File: src/rtl/neuron_pkg.sv
// neuron_pkg
//   Shared definitions for the streaming neuron MAC: FSM state encoding,
//   derived-width helpers, configuration sanity helpers and the output
//   saturation function.
package neuron_pkg;

    typedef enum logic [1:0] {
        ACCUM = 2'd0,
        FLUSH = 2'd1,
        HOLD  = 2'd2
    } state_t;

    typedef struct packed {
        logic signed [63:0] value;
        logic               sat;
    } sat_t;

    function automatic int beats_of(input int n_inputs, input int lanes);
        return n_inputs / lanes;
    endfunction

    function automatic int lane_sum_w(input int data_w, input int lanes);
        return 2 * data_w + $clog2(lanes);
    endfunction

    function automatic int acc_w_min(input int data_w, input int n_inputs);
        return 2 * data_w + $clog2(n_inputs) + 1;
    endfunction

    function automatic bit lanes_divide(input int n_inputs, input int lanes);
        return (lanes > 0) && ((n_inputs % lanes) == 0);
    endfunction

    // value holds an in_w-bit signed quantity sign-extended to 64 bits.
    // Clamps to the out_w-bit signed range and flags whether it had to.
    function automatic sat_t saturate(input logic signed [63:0] value,
                                      input int in_w, input int out_w);
        sat_t               r;
        logic signed [63:0] hi;
        logic signed [63:0] lo;
        hi      = (64'sd1 <<< (out_w - 1)) - 64'sd1;
        lo      = -hi - 64'sd1;
        r.value = value;
        r.sat   = 1'b0;
        if (in_w > out_w) begin
            if (value > hi) begin
                r.value = hi;
                r.sat   = 1'b1;
            end else if (value < lo) begin
                r.value = lo;
                r.sat   = 1'b1;
            end
        end
        return r;
    endfunction

endpackage

File: src/rtl/neuron_stream_mac_if.sv
// neuron_stream_mac_if
//   Beat input stream (valid/ready, x/w lanes, per-vector config) and the
//   backpressured result port of the streaming neuron MAC.
//   master: upstream fetch logic + downstream consumer side.
//   slave : the MAC itself.
interface neuron_stream_mac_if #(
    parameter int DATA_W = 8,
    parameter int LANES  = 4,
    parameter int OUT_W  = 16
);
    logic                      in_valid;
    logic                      in_ready;
    logic [LANES*DATA_W-1:0]   x_vec;
    logic [LANES*DATA_W-1:0]   w_vec;
    logic [DATA_W-1:0]         bias;
    logic [4:0]                shift;
    logic                      use_relu;
    logic                      out_valid;
    logic                      out_ready;
    logic [OUT_W-1:0]          out_data;
    logic                      out_sat;

    modport master (
        output in_valid, x_vec, w_vec, bias, shift, use_relu, out_ready,
        input  in_ready, out_valid, out_data, out_sat
    );

    modport slave (
        input  in_valid, x_vec, w_vec, bias, shift, use_relu, out_ready,
        output in_ready, out_valid, out_data, out_sat
    );
endinterface

File: src/rtl/neuron_stream_mac_lane_dot.sv
// lane_dot
//   Combinational LANES-wide signed dot product: one full-precision
//   multiplier per lane followed by a sign-extending adder chain.
//   x_vec, w_vec : packed signed lanes, lane 0 in the LSBs
//   sum          : signed lane sum, wide enough that it cannot overflow
module lane_dot
    import neuron_pkg::*;
#(
    parameter int  DATA_W = 8,
    parameter int  LANES  = 4,
    localparam int LS_W   = lane_sum_w(DATA_W, LANES)
) (
    input  logic [LANES*DATA_W-1:0] x_vec,
    input  logic [LANES*DATA_W-1:0] w_vec,
    output logic signed [LS_W-1:0]  sum
);

    always_comb begin
        logic signed [2*DATA_W-1:0] prod;
        prod = '0;
        sum  = '0;
        for (int i = 0; i < LANES; i++) begin
            prod = $signed(x_vec[i*DATA_W +: DATA_W]) * $signed(w_vec[i*DATA_W +: DATA_W]);
            sum  = sum + LS_W'(prod);
        end
    end

endmodule

File: src/rtl/neuron_stream_mac.sv
// neuron_stream_mac
//   Time-multiplexed neuron: accumulates an N_INPUTS dot product delivered
//   as LANES-wide beats, adds a bias, arithmetic-shifts right, saturates to
//   OUT_W and optionally applies ReLU. The result is held until accepted.
//   clk   : clock
//   reset : synchronous, active-low
//   bus   : beat input stream, per-vector config and result port
//
//   state | meaning
//   ------+---------------------------------------------------------------
//   ACCUM | accepting beats; leaves after the last beat of the vector
//   FLUSH | input closed; draining the lane-sum and accumulator stages
//   HOLD  | result presented with out_valid until out_ready handshake
module neuron_stream_mac
    import neuron_pkg::*;
#(
    parameter int DATA_W   = 8,
    parameter int LANES    = 4,
    parameter int N_INPUTS = 16,
    parameter int ACC_W    = 24,
    parameter int OUT_W    = 16
) (
    input  logic              clk,
    input  logic              reset,
    neuron_stream_mac_if.slave bus
);

    localparam int BEATS = beats_of(N_INPUTS, LANES);
    localparam int LS_W  = lane_sum_w(DATA_W, LANES);
    localparam int CNT_W = (BEATS > 1) ? $clog2(BEATS) : 1;

    if (!lanes_divide(N_INPUTS, LANES)) begin : g_bad_lanes
        $error("neuron_stream_mac: LANES must divide N_INPUTS");
    end
    if (ACC_W < acc_w_min(DATA_W, N_INPUTS) || ACC_W > 64) begin : g_bad_acc
        $error("neuron_stream_mac: ACC_W out of range for DATA_W/N_INPUTS");
    end

    state_t                   state;
    state_t                   state_nxt;
    logic [CNT_W-1:0]         beat_cnt;
    logic                     accept;
    logic                     beat_first;
    logic                     beat_last;

    logic signed [LS_W-1:0]   lane_sum;
    logic signed [LS_W-1:0]   s1_sum;
    logic                     s1_valid;
    logic                     s1_first;
    logic                     s1_last;

    logic signed [ACC_W-1:0]  acc;
    logic                     acc_done;
    logic signed [DATA_W-1:0] bias_q;
    logic [4:0]               shift_q;
    logic                     relu_q;

    logic signed [ACC_W-1:0]  shifted;
    sat_t                     sat_r;
    logic signed [63:0]       sat_val;
    logic [OUT_W-1:0]         res_data_nxt;
    logic [OUT_W-1:0]         res_data;
    logic                     res_sat;
    logic                     res_valid;

    assign accept     = bus.in_valid && reset && (state == ACCUM);
    assign beat_first = (beat_cnt == '0);
    assign beat_last  = (beat_cnt == CNT_W'(BEATS - 1));

    lane_dot #(
        .DATA_W (DATA_W),
        .LANES  (LANES)
    ) u_lane_dot (
        .x_vec (bus.x_vec),
        .w_vec (bus.w_vec),
        .sum   (lane_sum)
    );

    always_ff @(posedge clk) begin
        if (!reset) begin
            state <= ACCUM;
        end else begin
            state <= state_nxt;
        end
    end

    always_comb begin
        state_nxt     = state;
        bus.in_ready  = 1'b0;
        bus.out_valid = 1'b0;
        case (state)
            ACCUM: begin
                bus.in_ready = reset;
                if (accept && beat_last) begin
                    state_nxt = FLUSH;
                end
            end
            FLUSH: begin
                if (res_valid) begin
                    state_nxt = HOLD;
                end
            end
            HOLD: begin
                bus.out_valid = reset;
                if (bus.out_ready) begin
                    state_nxt = ACCUM;
                end
            end
            default: state_nxt = ACCUM;
        endcase
    end

    // Result path: shift, clamp, then ReLU on the clamped value so that a
    // negative overflow still reports out_sat even though the data reads 0.
    always_comb begin
        shifted      = acc >>> shift_q;
        sat_r        = saturate(64'(shifted), ACC_W, OUT_W);
        sat_val      = sat_r.value;
        res_data_nxt = sat_val[OUT_W-1:0];
        if (relu_q && (sat_val < 64'sd0)) begin
            res_data_nxt = '0;
        end
    end

    always_ff @(posedge clk) begin
        if (!reset) begin
            beat_cnt  <= '0;
            s1_valid  <= 1'b0;
            s1_first  <= 1'b0;
            s1_last   <= 1'b0;
            s1_sum    <= '0;
            acc       <= '0;
            acc_done  <= 1'b0;
            bias_q    <= '0;
            shift_q   <= '0;
            relu_q    <= 1'b0;
            res_data  <= '0;
            res_sat   <= 1'b0;
            res_valid <= 1'b0;
        end else begin
            s1_valid  <= accept;
            acc_done  <= 1'b0;
            res_valid <= 1'b0;

            if (accept) begin
                beat_cnt <= beat_last ? '0 : beat_cnt + CNT_W'(1);
                s1_sum   <= lane_sum;
                s1_first <= beat_first;
                s1_last  <= beat_last;
                if (beat_first) begin
                    bias_q  <= $signed(bus.bias);
                    shift_q <= bus.shift;
                    relu_q  <= bus.use_relu;
                end
            end

            if (s1_valid) begin
                if (s1_first) begin
                    acc <= ACC_W'(bias_q) + ACC_W'(s1_sum);
                end else begin
                    acc <= acc + ACC_W'(s1_sum);
                end
                acc_done <= s1_last;
            end

            if (acc_done) begin
                res_data  <= res_data_nxt;
                res_sat   <= sat_r.sat;
                res_valid <= 1'b1;
            end
        end
    end

    assign bus.out_data = res_data;
    assign bus.out_sat  = res_sat;

endmodule

File: src/flat_wrapper.sv
// flat-port wrapper written by rule: the top's interface ports become plain ports
module neuron_stream_mac_flat import neuron_pkg::*;
#(
    parameter int DATA_W   = 8,
    parameter int LANES    = 4,
    parameter int N_INPUTS = 16,
    parameter int ACC_W    = 24,
    parameter int OUT_W    = 16
)
  (clk, reset, bus_in_valid, bus_x_vec, bus_w_vec, bus_bias, bus_shift, bus_use_relu, bus_out_ready, bus_in_ready, bus_out_valid, bus_out_data, bus_out_sat);
  neuron_stream_mac_if #(.DATA_W(DATA_W), .LANES(LANES), .OUT_W(OUT_W)) bus_i ();
  input  logic clk;
  input  logic reset;
  input wire logic [$bits(bus_i.in_valid)-1:0] bus_in_valid;
  input wire logic [$bits(bus_i.x_vec)-1:0] bus_x_vec;
  input wire logic [$bits(bus_i.w_vec)-1:0] bus_w_vec;
  input wire logic [$bits(bus_i.bias)-1:0] bus_bias;
  input wire logic [$bits(bus_i.shift)-1:0] bus_shift;
  input wire logic [$bits(bus_i.use_relu)-1:0] bus_use_relu;
  input wire logic [$bits(bus_i.out_ready)-1:0] bus_out_ready;
  output wire logic [$bits(bus_i.in_ready)-1:0] bus_in_ready;
  output wire logic [$bits(bus_i.out_valid)-1:0] bus_out_valid;
  output wire logic [$bits(bus_i.out_data)-1:0] bus_out_data;
  output wire logic [$bits(bus_i.out_sat)-1:0] bus_out_sat;
  assign bus_i.in_valid = bus_in_valid;
  assign bus_i.x_vec = bus_x_vec;
  assign bus_i.w_vec = bus_w_vec;
  assign bus_i.bias = bus_bias;
  assign bus_i.shift = bus_shift;
  assign bus_i.use_relu = bus_use_relu;
  assign bus_i.out_ready = bus_out_ready;
  assign bus_in_ready = bus_i.in_ready;
  assign bus_out_valid = bus_i.out_valid;
  assign bus_out_data = bus_i.out_data;
  assign bus_out_sat = bus_i.out_sat;
  neuron_stream_mac #(.DATA_W(DATA_W), .LANES(LANES), .N_INPUTS(N_INPUTS), .ACC_W(ACC_W), .OUT_W(OUT_W)) u_core (.clk(clk), .reset(reset), .bus(bus_i));
endmodule
File: config.mk
export PLATFORM = ihp-sg13g2
export DESIGN_NAME = neuron_stream_mac_flat
export DESIGN_NICKNAME = d
export VERILOG_FILES = /design/src/rtl/neuron_pkg.sv /design/src/rtl/neuron_stream_mac_if.sv /design/src/rtl/neuron_stream_mac_lane_dot.sv /design/src/rtl/neuron_stream_mac.sv /design/src/flat_wrapper.sv
export SDC_FILE = /design/constraint.sdc
export NUM_CORES = 1
export LEC_CHECK = 0
export BUFFER_PORTS_ARGS = -buffer_cell sg13g2_buf_2
export CAP_MARGIN = 20
export CORE_UTILIZATION = 45
export DETAILED_ROUTE_END_ITERATION = 10
export PLACE_DENSITY = 0.64
export SYNTH_ARGS = -nofsm -noshare
export SYNTH_HDL_FRONTEND = slang
export SYNTH_SLANG_ARGS = --single-unit
File: constraint.sdc
create_clock -name clk -period 4.9 [get_ports clk]
set_input_delay 0.245 -clock clk [delete_from_list [all_inputs] [get_ports clk]]
set_output_delay 0.245 -clock clk [all_outputs]
set_load 0.02 [all_outputs]
==> run summary, run 1 <==
Starting Density: 45.6%
RSZ-0062 raised after global routing: no
Clk sinks: 82
Final hold vios: 0
Num CTS Buffers: 17
GRT Total Usage: 9.41%
Post-CTS Resized: 0
Least-Margin Pin Slew: 417 ps
Syn Area/Cell: 10.9 µm²
Hold Path Class: in2reg
Most frequent cells in the layout: nand2_1, xnor2_1, o21ai_1, nor2_1, a21oi_1
First DRT Iteration DRCs: 1256
Post-Syn Area: 39000 µm²
Worst reg2reg path endpoint: u_core.acc[23]
Clk buf depth: 2
Residual DRC: 0
Final worst-path cycle share: 89.4%
Die Span Y: 329 µm
CP Buf/Inv Count: 1
Hold path cells: 3
Worst path most repeated cell: xnor2_1
Final #Nets: 3684
Drt via density: 6.20
Antenna viol nets, final: 0
Top-Level Pins: 101
Post-Route Setup TNS: 0 ps
Post-synthesis cell type with the largest combined area: xnor2_1
Max-fanout violation count: 1
# fillers: 5594
ANT cells: 0
R2R Path Start: u_core.acc[1]
WL final: 79900 µm
Storage cell area: 4020 µm²
Pre-CTS setup slack: 369 ps
Setup WS post-layout: 521 ps
Hold_sp: reset
Slew Viols, Final: 0
Area contributors post-synth: xnor2_1, dfrbpq_1, nand2_1
Die X: 329 µm
Metal4 wire length: 3640 µm
Postcts setup bufs: 0
#FFs+latches synth: 82
Highest routed metal layer: Metal4
Worst-path clk slew: 20 ps
Largest net degree at the start of global routing: 17
Share of cells above drive strength 1: 3.46%
Port Buffer Count: 100
Dpl hpwl: 67800 µm
Vias in the first global route: 21100
Clk Latency, worst-skew pair: 220 ps
Core Box Area: 85500 µm²
Status: finished, violations left
GPL Wtd Cong: 0.490
Cell variety after synth: 35
CTS tree: done
Failing checks: fanout limit
Crit start category: input pin
Slowest cell on crit path: xnor2_1
Cell Rows: 77
Max_cap viols: 0
CTS Root Buffer Type: buf_16
# Taps: 0
Syn Inst Count: 3578
Die area: 108000 µm²
Flop-to-flop setup slack: 1320 ps
Synthesis-to-layout area growth: 2.05%
Hold_ws: 256 ps
Slew HR: 83.4%
Layout Utilization: 46.5%
Reg2reg path depth: 24
Metal3 wire len: 32600 µm
DR vias: 22400
Crit-path max cell delay: 300 ps
Final-report setup violation count: 0
Area share of the largest cell type after synthesis: 17.8%
Wire length of the first global-routing pass: 127000 µm
GR Overflow Total: 0
CP arrival: 4470 ps
Commonest non-fill, non-tap cell in the layout: nand2_1
DR pass1 iterations: 5
WL/cell: 22.1 µm
Multi-input gate area: 31200 µm²
CP Data Required Time: 4990 ps
CP Capture Type: flip-flop
H-tree depth: 4
Minimum clock period after layout: 4380 ps
Crit path max-delay family: XOR/XNOR gates
Worst Hold End: u_core.state[0]
Synth warnings: 1
CP Class: in2reg
Metal2 Routed Length: 43700 µm
FMAX: 0.228 GHz
Largest fanout on the critical path: 8
Hold_buf cts: 0
Worst clock skew: 14.8 ps
Seq/Total Area, Yosys: 10.3%
Initial antenna violation count: 0
sequential cells by signal, indices dropped and copies added (netlist names):
signal	flops
u_core.acc	24
u_core.acc_done	1
u_core.beat_cnt	2
u_core.bias_q	8
u_core.bus.out_data	16
u_core.bus.out_sat	1
u_core.relu_q	1
u_core.res_valid	1
u_core.s1_first	1
u_core.s1_last	1
u_core.s1_sum	18
u_core.s1_valid	1
u_core.shift_q	5
u_core.state	2
cell type report:
| class | instances | share of cell area (%) |
|---|---|---|
| Clock inverter | 14 | 0.192 |
| Inverter | 111 | 1.52 |
| Sequential cell | 82 | 10.1 |
| Tie cell | 82 | 1.50 |
| Clock buffer | 17 | 1.94 |
| Multi-Input combinational cell | 2986 | 78.4 |
| Timing Repair Buffer | 322 | 6.34 |
synthesized netlist by cell type, drive strengths merged:
cell	instances
a21oi	230
or4	1
and4	13
nor2	281
nor4	13
nand3	78
o21ai	391
or3	22
xnor2	479
or2	59
a221oi	45
and2	107
tiehi	1
buf	398
xor2	179
dfrbpq	82
nor3	59
inv	111
mux4	6
nor2b	64
nand3b	19
and3	20
mux2	66
a21o	93
nand4	56
nand2	515
a22oi	92
nand2b	98
per-layer routing:
| layer | global-route usage (%) | up-vias |
|---|---|---|
| Metal1 | - | 11800 |
| Metal2 | 24.5 | 10100 |
| Metal3 | 14.0 | 501 |
| Metal4 | 0.188 | 0 |
| Metal5 | 0 | - |
worst min-delay path: stages:
cell and delay, ps:
buf_2 100, nand2b_1 60, nor2_1 40
metrics by stage:
step	instances	cell area, µm²
6_report	3614	39800
5_1_grt	3614	39800
4_1_cts	3614	39800
3_5_place_dp	3583	38900
3_3_place_gp	3583	38900
2_1_floorplan	3659	39600
logic make-up (layout without fill, tap and decap cells):
family                    count (synthesis)  after routing  synth area share, %
AOI/OAI and AO/OA                       851            851                 21.8
and+or+nand+nor                        1405           1405                 30.1
muxes                                    72             72                 3.66
buffers and inverters                   509            464                 9.65
DFF                                      82             82                 10.3
other                                     1             82               0.0186
xor gates and xnor gates                658            658                 24.5
worst max path at each step:
stage / from / to / slack [ps] / cells past startpoint
final: bus_w_vec[8] / u_core.s1_sum[16] / 520 / 25
after global routing: bus_x_vec[11] / u_core.s1_sum[16] / 170 / 26
after CTS: bus_w_vec[8] / u_core.s1_sum[16] / 610 / 25
after detailed placement: bus_w_vec[8] / u_core.s1_sum[16] / 370 / 25
after global placement: bus_w_vec[8] / u_core.s1_sum[16] / 470 / 25
after floorplan: bus_w_vec[15] / u_core.s1_sum[16] / 1140 / 29
Power of run 1 is not shown: default switching activity piles up to over one toggle a cycle in this logic, so the estimate is an artifact.
==> run 2: changes to the inputs <==
--- a/config.mk
+++ b/config.mk
@@ -7,6 +7,7 @@
 export LEC_CHECK = 0
 export BUFFER_PORTS_ARGS = -buffer_cell sg13g2_buf_2
 export CAP_MARGIN = 20
+export CORE_ASPECT_RATIO = 1.4
 export CORE_UTILIZATION = 45
 export DETAILED_ROUTE_END_ITERATION = 10
 export PLACE_DENSITY = 0.64
==> run summary, run 2 (same netlist as run 1, synthesis figures left out) <==
GR Overflow Total: 0
Slew HR: 77.8%
Synthesis-to-layout area growth: 2.10%
CP Buf/Inv Count: 1
Clk buf depth: 2
Largest net degree at the start of global routing: 17
CTS Root Buffer Type: buf_16
Residual DRC: 0
Die Span Y: 383 µm
ANT cells: 0
WL/cell: 22.8 µm
Core Box Area: 85400 µm²
Final worst-path cycle share: 89.3%
Wire length of the first global-routing pass: 129000 µm
Crit path max-delay family: XOR/XNOR gates
Final #Nets: 3687
WL final: 82400 µm
Cell Rows: 91
Slowest cell on crit path: xor2_1
Clk Latency, worst-skew pair: 220 ps
Crit-path max cell delay: 310 ps
Worst clock skew: 9.78 ps
CP Capture Type: flip-flop
Commonest non-fill, non-tap cell in the layout: nand2_1
Port Buffer Count: 100
CTS tree: done
Final-report setup violation count: 0
R2R Path Start: u_core.s1_sum[0]
FMAX: 0.229 GHz
CP Data Required Time: 4980 ps
Crit start category: input pin
Die area: 109000 µm²
H-tree depth: 4
Clk sinks: 82
Status: finished, violations left
Largest fanout on the critical path: 8
GPL Wtd Cong: 0.484
Minimum clock period after layout: 4370 ps
Most frequent cells in the layout: nand2_1, xnor2_1, o21ai_1, nor2_1, a21oi_1
Dpl hpwl: 70100 µm
DR vias: 22600
Number of flip-flops in the largest register: 24
Antenna viol nets, final: 0
# Taps: 0
Slew Viols, Final: 0
Postcts setup bufs: 0
Die X: 284 µm
Post-CTS Resized: 0
First DRT Iteration DRCs: 1350
Post-Route Setup TNS: 0 ps
DR pass1 iterations: 5
Top-Level Pins: 101
Failing checks: fanout limit
Vias in the first global route: 20400
GRT Total Usage: 9.65%
Max-fanout violation count: 1
Drt via density: 6.24
Hold_sp: reset
Beginning of the critical path: bus_w_vec[9]
Largest register by flop count: u_core.acc
RSZ-0062 raised after global routing: no
Initial antenna violation count: 0
CP arrival: 4460 ps
Least-Margin Pin Slew: 557 ps
Final hold vios: 0
Starting Density: 45.7%
Share of cells above drive strength 1: 3.40%
Hold_buf cts: 0
Hold Path Class: in2reg
Num CTS Buffers: 17
Max_cap viols: 0
Worst path most repeated cell: xnor2_1
CP Class: in2reg
Worst-path clk slew: 20 ps
-- run 2: cell types whose count changed in the layout (fill, tap and decap cells not counted), sizes merged --
cell | previous run | this run
buf | 339 | 342
-- run 2: metrics by stage --
stage	area, µm²	setup slack [ps]	hold WS [ps]	util [%]	std cells
2_1_floorplan	39600	1140	264	-	3659
3_3_place_gp	39000	436	274	45.6	3586
3_5_place_dp	39000	332	278	45.6	3586
4_1_cts	39800	574	184	46.6	3617
5_1_grt	39800	127	173	46.6	3617
6_report	39800	526	209	46.6	3617
-- run 2: worst paths after layout --
path	end	slack (ps)	depth (start not counted)
worst max-delay path	u_core.s1_sum[16]	530	25
worst min-delay path	u_core.state[0]	210	3
worst max register to register	u_core.acc[19]	1420	24
worst min register to register	u_core.s1_sum[15]	280	2
-- run 2: per-layer routing --
metal / track usage [%] / wire length, µm / vias to the layer above
Metal3: 12.3 / 29700 / 599
Metal2: 27.7 / 47800 / 10100
Metal4: 0.215 / 4880 / 0
Metal1: - / - / 11800
Metal5: 0 / 0 / -
-- run 2: tightest hold or removal path: stages --
cell and delay (ps):
buf_2 60, nand2b_1 50, nor2_1 40
-- run 2: layout make-up --
cell class | instances | area [µm²]
Fill cell | 5621 | 45600
Sequential cell | 82 | 4020
Tie cell | 82 | 595
Inverter | 111 | 604
Clock buffer | 17 | 771
Multi-Input combinational cell | 2986 | 31200
Timing Repair Buffer | 325 | 2540
Clock inverter | 14 | 76.2
Power of run 2 is left out for the same reason.
==> run 3: changes to the inputs <==
--- a/config.mk
+++ b/config.mk
@@ -9,7 +9,9 @@
 export CAP_MARGIN = 20
 export CORE_ASPECT_RATIO = 1.4
 export CORE_UTILIZATION = 45
+export CTS_CLUSTER_SIZE = 7
 export DETAILED_ROUTE_END_ITERATION = 10
+export MAX_ROUTING_LAYER = Metal4
 export PLACE_DENSITY = 0.64
 export SYNTH_ARGS = -nofsm -noshare
 export SYNTH_HDL_FRONTEND = slang
==> run summary, run 3 (same netlist as run 1, synthesis figures left out) <==
Status: finished, violations left
Failing checks: fanout limit
Num CTS Buffers: 17
DP Area: 39000 µm²
Worst path most repeated cell: xnor2_1
Hold Path Class: in2reg
Port Buffer Count: 100
Pre-CTS setup slack: 332 ps
CP Class: in2reg
Vias in the first global route: 20600
Final-report setup violation count: 0
Clk Latency, worst-skew pair: 220 ps
GRT Total Usage: 13.3%
Top-Level Pins: 101
Least-Margin Pin Slew: 537 ps
Die X: 284 µm
Wire length of the first global-routing pass: 129000 µm
Slew Viols, Final: 0
Number of flip-flops in the largest register: 24
CP Data Required Time: 4980 ps
CTS tree: done
Largest register by flop count: u_core.acc
Dpl hpwl: 70100 µm
Synthesis-to-layout area growth: 2.10%
Crit start category: input pin
Antenna viol nets, final: 0
Drt via density: 6.24
CP arrival: 4480 ps
DR pass1 iterations: 5
First DRT Iteration DRCs: 1433
Slew HR: 78.6%
Largest net degree at the start of global routing: 17
Worst clock skew: 11.0 ps
# fillers: 5621
Setup WS post-layout: 504 ps
Largest fanout on the critical path: 8
RSZ-0062 raised after global routing: no
Clk sinks: 82
Commonest non-fill, non-tap cell in the layout: nand2_1
Clk buf depth: 2
ANT cells: 0
Cell Rows: 91
GR Overflow Total: 0
Postcts setup bufs: 0
Die area: 109000 µm²
GPL Wtd Cong: 0.598
CP Buf/Inv Count: 1
Share of cells above drive strength 1: 3.40%
CTS Root Buffer Type: buf_16
Initial antenna violation count: 0
WL/cell: 22.8 µm
Final Cell Area: 39800 µm²
Crit path max-delay family: XOR/XNOR gates
Core Box Area: 85400 µm²
Most frequent cells in the layout: nand2_1, xnor2_1, o21ai_1, nor2_1, a21oi_1
Die Span Y: 383 µm
Crit-path max cell delay: 310 ps
FMAX: 0.227 GHz
Final hold vios: 0
Layout Utilization: 46.6%
Post-CTS Resized: 0
WL final: 82500 µm
Max-fanout violation count: 1
Final worst-path cycle share: 89.7%
CP Capture Type: flip-flop
DR vias: 22600
Max_cap viols: 0
Post-Route Setup TNS: 0 ps
Starting Density: 45.7%
Slowest cell on crit path: xor2_1
Final #Nets: 3687
Minimum clock period after layout: 4400 ps
Hold_buf cts: 0
Residual DRC: 0
H-tree depth: 4
# Taps: 0
Worst-path clk slew: 20 ps
[run 3: cell counts in the layout (fill, tap and decap cells not counted)]
No cell type changed its count.
[run 3: worst paths after layout]
kind / from / end / slack, ps / depth (start not counted)
max: bus_w_vec[9] / u_core.s1_sum[16] / 500 / 25
min: reset / u_core.state[0] / 210 / 3
max reg2reg: u_core.s1_sum[0] / u_core.acc[19] / 1400 / 24
min reg2reg: u_core.s1_sum[15] / u_core.s1_sum[15] / 280 / 2
[run 3: worst min-delay path: cells and delay by family]
family / cells / cell delay, ps
simple gates: 2 / 90
buf+inv: 1 / 60
[run 3: area by class of cell]
cell class / instances / area [µm²] / share of cell area [%]
clock buffer: 17 / 771 / 1.94
clock inverter: 14 / 76.2 / 0.191
inverter: 111 / 604 / 1.52
multi-input combinational: 2986 / 31200 / 78.4
sequential: 82 / 4020 / 10.1
tie: 82 / 595 / 1.50
timing repair buffer: 325 / 2540 / 6.39
[run 3: stage by stage]
step                cells  hold WS (ps)
floorplan            3659           264
global placement     3586           274
detailed placement   3586           278
CTS                  3617           184
global route         3617           178
finish               3617           208
[run 3: routing by layer]
layer,vias up,global-route usage [%],wire (µm)
Metal1,11800,-,-
Metal2,10200,27.7,48000
Metal3,584,12.3,29700
Metal4,0,0.215,4670
Metal5,-,-,0
Power of run 3 is left out for the same reason.
